<file path="src/rtl/dmem_lsu.sv">
// -----------------------------------------------------------------------------
// dmem_lsu -- load/store unit between a core request port and a single-port-
// per-direction synchronous RAM of 2^ADDR_BIT 32-bit words.
//
// Handles byte, halfword and word accesses. Loads are extracted from the read
// word and zero- or sign-extended. Sub-word stores are read-modify-write.
// Misaligned or illegal-size requests are answered with an error response and
// never touch the RAM. Only one request is in flight at a time.
//
// Ports
//   clk, rst             clock; asynchronous active-high reset
//   req_valid_i/ready_o  request handshake (ready only while idle)
//   req_we_i             1 = store, 0 = load
//   req_addr_i           byte address; word index = addr[ADDR_BIT+1:2]
//   req_size_i           00 byte, 01 half, 10 word, 11 illegal
//   req_unsigned_i       load extension: 1 = zero, 0 = sign
//   req_wdata_i          store data, right-aligned
//   rsp_valid_o          one-cycle response pulse
//   rsp_rdata_o          load result (0 for stores/errors), held between responses
//   rsp_err_o            misaligned / illegal-size flag, held between responses
//   ram_wen_o/waddr_o/wdata_o   RAM write port
//   ram_ren_o/raddr_o           RAM read port
//   ram_rdata_i                 RAM read data, valid the cycle after ram_ren_o
// -----------------------------------------------------------------------------
module dmem_lsu #(
    parameter int ADDR_BIT = 12
) (
    input  logic                clk,
    input  logic                rst,

    input  logic                req_valid_i,
    output logic                req_ready_o,
    input  logic                req_we_i,
    input  logic [31:0]         req_addr_i,
    input  logic [1:0]          req_size_i,
    input  logic                req_unsigned_i,
    input  logic [31:0]         req_wdata_i,

    output logic                rsp_valid_o,
    output logic [31:0]         rsp_rdata_o,
    output logic                rsp_err_o,

    output logic                ram_wen_o,
    output logic [ADDR_BIT-1:0] ram_waddr_o,
    output logic [31:0]         ram_wdata_o,
    output logic                ram_ren_o,
    output logic [ADDR_BIT-1:0] ram_raddr_o,
    input  logic [31:0]         ram_rdata_i
);

    typedef enum logic [1:0] {
        S_IDLE,
        S_ACCESS,
        S_MERGE,
        S_RESP
    } state_e;

    typedef enum logic [1:0] {
        SZ_BYTE = 2'b00,
        SZ_HALF = 2'b01,
        SZ_WORD = 2'b10,
        SZ_ILL  = 2'b11
    } size_e;

    state_e                state_q, state_d;

    // Latched request fields
    logic                  we_q;
    size_e                 size_q;
    logic                  uns_q;
    logic [1:0]            lane_q;
    logic [ADDR_BIT-1:0]   idx_q;
    logic [31:0]           wdata_q;

    // Response registers, updated only on the edge that enters RESP
    logic [31:0]           rdata_q, rdata_d;
    logic                  err_q, err_d;

    logic                  accept;
    logic                  req_bad;
    logic [31:0]           load_data;
    logic [31:0]           store_merged;

    // Address bits above the RAM window are deliberately ignored.
    logic                  unused_addr_bits;
    assign unused_addr_bits = ^req_addr_i[31:ADDR_BIT+2];

    assign accept = req_valid_i && req_ready_o;

    // Misalignment / illegal size, decided from the live request in IDLE.
    always_comb begin
        unique case (size_e'(req_size_i))
            SZ_BYTE: req_bad = 1'b0;
            SZ_HALF: req_bad = req_addr_i[0];
            SZ_WORD: req_bad = (req_addr_i[1:0] != 2'b00);
            default: req_bad = 1'b1;
        endcase
    end

    // Lane extraction and extension of the returned RAM word.
    always_comb begin
        logic [7:0]  byte_sel;
        logic [15:0] half_sel;
        byte_sel  = ram_rdata_i[{lane_q, 3'b000} +: 8];
        half_sel  = lane_q[1] ? ram_rdata_i[31:16] : ram_rdata_i[15:0];
        load_data = ram_rdata_i;
        case (size_q)
            SZ_BYTE: load_data = {{24{~uns_q & byte_sel[7]}}, byte_sel};
            SZ_HALF: load_data = {{16{~uns_q & half_sel[15]}}, half_sel};
            default: load_data = ram_rdata_i;
        endcase
    end

    // Read-modify-write: old word with only the addressed lane replaced.
    always_comb begin
        store_merged = ram_rdata_i;
        if (size_q == SZ_BYTE) begin
            store_merged[{lane_q, 3'b000} +: 8] = wdata_q[7:0];
        end else begin
            store_merged[{lane_q[1], 4'b0000} +: 16] = wdata_q[15:0];
        end
    end

    // Next-state and output decode.
    always_comb begin
        // NOTE: every signal written here gets a default first, so no path
        // through the case statement can leave one unassigned and infer a latch.
        state_d     = state_q;
        rdata_d     = rdata_q;
        err_d       = err_q;
        req_ready_o = 1'b0;
        rsp_valid_o = 1'b0;
        ram_wen_o   = 1'b0;
        ram_waddr_o = '0;
        ram_wdata_o = '0;
        ram_ren_o   = 1'b0;
        ram_raddr_o = '0;

        unique case (state_q)
            S_IDLE: begin
                // Ready is also held low while reset is asserted.
                req_ready_o = !rst;
                if (req_valid_i && !rst) begin
                    if (req_bad) begin
                        state_d = S_RESP;
                        err_d   = 1'b1;
                        rdata_d = '0;
                    end else begin
                        state_d = S_ACCESS;
                    end
                end
            end

            S_ACCESS: begin
                if (we_q && size_q == SZ_WORD) begin
                    // Full-word store needs no read; write and respond.
                    ram_wen_o   = 1'b1;
                    ram_waddr_o = idx_q;
                    ram_wdata_o = wdata_q;
                    err_d       = 1'b0;
                    rdata_d     = '0;
                    state_d     = S_RESP;
                end else begin
                    ram_ren_o   = 1'b1;
                    ram_raddr_o = idx_q;
                    state_d     = S_MERGE;
                end
            end

            S_MERGE: begin
                err_d = 1'b0;
                if (we_q) begin
                    ram_wen_o   = 1'b1;
                    ram_waddr_o = idx_q;
                    ram_wdata_o = store_merged;
                    rdata_d     = '0;
                end else begin
                    rdata_d     = load_data;
                end
                state_d = S_RESP;
            end

            S_RESP: begin
                rsp_valid_o = 1'b1;
                state_d     = S_IDLE;
            end

            default: state_d = S_IDLE;
        endcase
    end

    always_ff @(posedge clk or posedge rst) begin
        // NOTE: state registers use non-blocking assignments so every flop
        // samples pre-edge values, independent of block evaluation order.
        if (rst) begin
            state_q <= S_IDLE;
            rdata_q <= '0;
            err_q   <= 1'b0;
            we_q    <= 1'b0;
            size_q  <= SZ_BYTE;
            uns_q   <= 1'b0;
            lane_q  <= '0;
            idx_q   <= '0;
            wdata_q <= '0;
        end else begin
            state_q <= state_d;
            rdata_q <= rdata_d;
            err_q   <= err_d;
            if (accept) begin
                we_q    <= req_we_i;
                size_q  <= size_e'(req_size_i);
                uns_q   <= req_unsigned_i;
                lane_q  <= req_addr_i[1:0];
                idx_q   <= req_addr_i[ADDR_BIT+1:2];
                wdata_q <= req_wdata_i;
            end
        end
    end

    assign rsp_rdata_o = rdata_q;
    assign rsp_err_o   = err_q;

endmodule

</file>
<file path="config.mk">
export PLATFORM = ihp-sg13g2
export DESIGN_NAME = dmem_lsu
export DESIGN_NICKNAME = d
export VERILOG_FILES = /design/src/rtl/dmem_lsu.sv
export SDC_FILE = /design/constraint.sdc
export NUM_CORES = 1
export LEC_CHECK = 0
export BUFFER_PORTS_ARGS = -buffer_cell sg13g2_buf_2
export CAP_MARGIN = 20
export CELL_PAD_IN_SITES_DETAIL_PLACEMENT = 2
export CELL_PAD_IN_SITES_GLOBAL_PLACEMENT = 2
export CORE_MARGIN = 20
export CORE_UTILIZATION = 36
export DETAILED_ROUTE_END_ITERATION = 10
export PLACE_DENSITY = 0.87
export RECOVER_POWER = 50
export SLEW_MARGIN = 5
export SYNTH_ARGS = -nofsm -noshare
export SYNTH_HDL_FRONTEND = slang
export SYNTH_SLANG_ARGS = --single-unit
export TNS_END_PERCENT = 1
</file>
<file path="constraint.sdc">
create_clock -name clk -period 5.6 [get_ports clk]
set_clock_uncertainty 0.2 [all_clocks]
set_input_delay 0.28 -clock clk [delete_from_list [all_inputs] [get_ports clk]]
set_output_delay 0.28 -clock clk [all_outputs]
set_load 0.02 [all_outputs]
</file>
==> results by group <==
Synth
  • XOR/XNOR share of the synthesized area: 0%
  • Syn_nets: 669
  • Top-area cell type share of the netlist area: 43.7%
  • Synthesized flop and latch total: 85
  • Compound-cell area share of the yosys netlist: 15.3%
  • Proportion of synthesized area in mux cells: 13.2%
  • Top cells by area, synth: dfrbpq_1 (44%), mux2_1 (12%), o21ai_1 (7.1%)
  • Count leader, synth: dfrbpq_1
  • Leading area contributor after synthesis: dfrbpq_1
  • Simple-gate share of the synthesized area: 17.1%
  • Register area share after synthesis: 43.7%
  • Leading post-synthesis cells by instance count: dfrbpq_1 (85), o21ai_1 (75), mux2_1 (65)
  • Syn Inst Count: 566
  • Mapped Area: 9530 µm²
  • Synth cell types: 31
  • Main combinational cell family by area after synthesis: simple AND/OR/NAND/NOR gates
  • Ys Warns: 1
  • Synthesized area per cell: 16.8 µm²
  • Ys flop type: dfrbpq_1

Route
  • DRC: 0
  • Drt wl/cell: 37.0 µm
  • Avg Vias per Cell: 6.36
  • Final ANT Viol Nets: 0
  • Total number of vias: 5313
  • First DRT Iteration DRCs: 236
  • Drt pass-1 iters: 4
  • Final wirelength: 30900 µm

Global route
  • Gr usage total: 9.92%
  • GR Overflow Total: 0
  • First-pass GRT wire length: 45500 µm
  • Vias in the first global route: 5627
  • Initial antenna violation count: 0
  • Pin count of the biggest net entering global routing: 17

Place
  • Post-placement cell count: 757
  • I/O Buffers: 177
  • Placement Cell Area: 10900 µm²
  • DP Wirelength: 23500 µm
  • Gpl congestion: 0.609
  • Pre-CTS setup slack: 3.51 ns

Clock tree
  • CTS tree: done
  • Maximum level of the CTS H-tree: 4
  • Root Driver: buf_8
  • Max Root-Sink Buffers: 2
  • Setup Fix Bufs, Post-CTS: 0
  • # clock sinks: 85
  • Worst-Skew Late Latency: 0.30 ns
  • Num CTS Buffers: 17
  • CTS clk-pin slew, worst paths: 0.03 ns

Critical path
  • Cell mode on critical path: buf_1
  • Critical Path AT: 1.82 ns
  • RR Endpoint: rsp_rdata_o[18]$_DFFE_PP0P_
  • Largest stage delay, worst path: 0.21 ns
  • Worst setup SP type: register
  • WS Path Type: register to output pin
  • Worst EP required: 5.12 ns
  • Reg-to-reg setup timing slack: 3.66 ns
  • Reg-to-Reg Start: state_q[0]$_DFFE_PP0P_
  • Critical Path Slowest Stage Cell: buf_1
  • Worst reg2reg path depth: 6
  • Endpoint class of the critical path: output pin
  • Crit-path cells: buf_1 > nand2b_1 > nor2_1 > buf_1 > buf_1 > buf_1 > nand2_1 > o21ai_1 > buf_2
  • Critical path fanouts, max: 8

STA
  • Setup TNS: 0 ns
  • Final setup violation count: 0
  • Fin Hold WS: 0.0553 ns
  • RSZ-0062 raised after global routing: false
  • Upper clock frequency limit: 434 MHz
  • Crit path time final: 2.30 ns
  • Max-fanout violation count: 1
  • Final worst path period share: 41.1%
  • Final Slew Violations: 0
  • Fin worst setup slack: 3.30 ns
  • Tightest Pin Transition: 0.719 ns
  • Final hold violations: 0
  • Slew margin rel.: 71.3%

Power
  • Pwr/cell area: 260 nW/µm²
  • Pwr Total: 3.23 mW
  • Max IR drop VDD: 3.28 mV
  • P_leak: 909 nW

Floorplanning
  • Row count: 42
  • Die Y: 203 µm
  • Tapcells: 0
  • IO Count: 196
  • Die area: 41100 µm²
  • Die width: 203 µm
  • Initial core utilization: 37.0%
  • Core area: 25800 µm²

Finish
  • Share of post-route cells with drive strength above 1: 19.7%
  • Fin util: 48.3%
  • Nets@finish: 930
  • Non-Filler Instances: 836
  • Fin area: 12400 µm²
  • Area grow syn2layout: 30.5%
  • Antenna cells: 0

Hold path
  • Min-Delay Path Depth: 3
  • Min-Delay Path Class: primary input to register
  • Hold path startpoint: ram_rdata_i[5]
  • Hold EP: rsp_rdata_o[5]$_DFFE_PP0P_

Job
  • Max-cap violation count: 0

Status
  • Failing checks: max-fanout violations
  • Status: finished, violations left
layout make-up:
| type | instances | area, µm² |
|---|---|---|
| repair buffers | 294 | 2850 |
| flip-flops and latches | 85 | 4160 |
| multi-input cells | 381 | 4350 |
| clock inverters | 11 | 59.9 |
| clock buffers | 17 | 749 |
| fillers | 1652 | 13300 |
| inverters | 48 | 261 |
kinds of logic (layout without fill, tap and decap cells):
| logic type | count (synthesis) | count (layout) |
|---|---|---|
| simple gates | 170 | 170 |
| buf+inv | 100 | 370 |
| mux | 67 | 67 |
| compound gates | 144 | 144 |
| flops | 85 | 85 |
layout by cell type (no fill, tap or decap), types with 2 or more instances in the layout:
cell | netlist | layout
a21o_1 | 10 | 10
a21oi_1 | 27 | 27
a221oi_1 | 15 | 15
a22oi_1 | 16 | 16
and2_1 | 30 | 30
and3_1 | 7 | 7
buf_1 | 6 | 103
buf_16 | 0 | 16
buf_2 | 14 | 140
dfrbpq_1 | 85 | 85
dlygate4sd3_1 | 0 | 51
inv_1 | 48 | 59
mux2_1 | 65 | 65
mux4_1 | 2 | 2
nand2_1 | 23 | 23
nand2b_1 | 13 | 13
nand3_1 | 18 | 18
nand3b_1 | 3 | 3
nor2_1 | 10 | 10
nor2_2 | 4 | 4
nor2b_1 | 24 | 24
nor3_1 | 7 | 7
o21ai_1 | 75 | 75
or2_1 | 2 | 2
or3_1 | 24 | 24
state kept, by name, summed over array words and instances, names as in the netlist:
signal and flops:
uns_q 1, rsp_err_o 1, rsp_rdata_o 32, size_q 2, idx_q 12, wdata_q 32
lane_q 2, state_q 2, we_q 1
timing repair:
item	in CTS	in global routing
hold buffers	51	0
resized for setup	0	0
hold endpoints to repair	51	0
worst max-delay path, delay by kind of cell, from the launching register on:
kind	cells	cell delay [ns]
flip-flops	1	0.18
buffers and inverters	5	0.88
AND/OR/NAND/NOR	3	0.37
AO/OA/AOI/OAI	1	0.07
power breakdown:
group	internal (mW)	switching (mW)
clock network	0.434	0.207
registers	1.19	0.126
logic	0.522	0.748
worst max-delay path by stage:
stage / slack, ns / cells past startpoint / start / endpoint
6_report: 3.30 / 9 / state_q[0]$_DFFE_PP0P_ / ram_wdata_o[22]
5_1_grt: 3.12 / 9 / state_q[0]$_DFFE_PP0P_ / ram_wdata_o[22]
4_1_cts: 3.30 / 9 / state_q[0]$_DFFE_PP0P_ / ram_wdata_o[22]
3_5_place_dp: 3.51 / 7 / rst / rsp_rdata_o[18]$_DFFE_PP0P_
3_3_place_gp: 3.61 / 7 / rst / rsp_rdata_o[1]$_DFFE_PP0P_
2_1_floorplan: 3.44 / 1 / rst / idx_q[0]$_DFFE_PP0P_
per-layer routing:
layer	wire, µm	GRT usage, %
Metal5	0	0
Metal4	810	0.0856
Metal3	12800	14.3
Metal2	17200	26.7
Power figures use the tool's default switching activity.
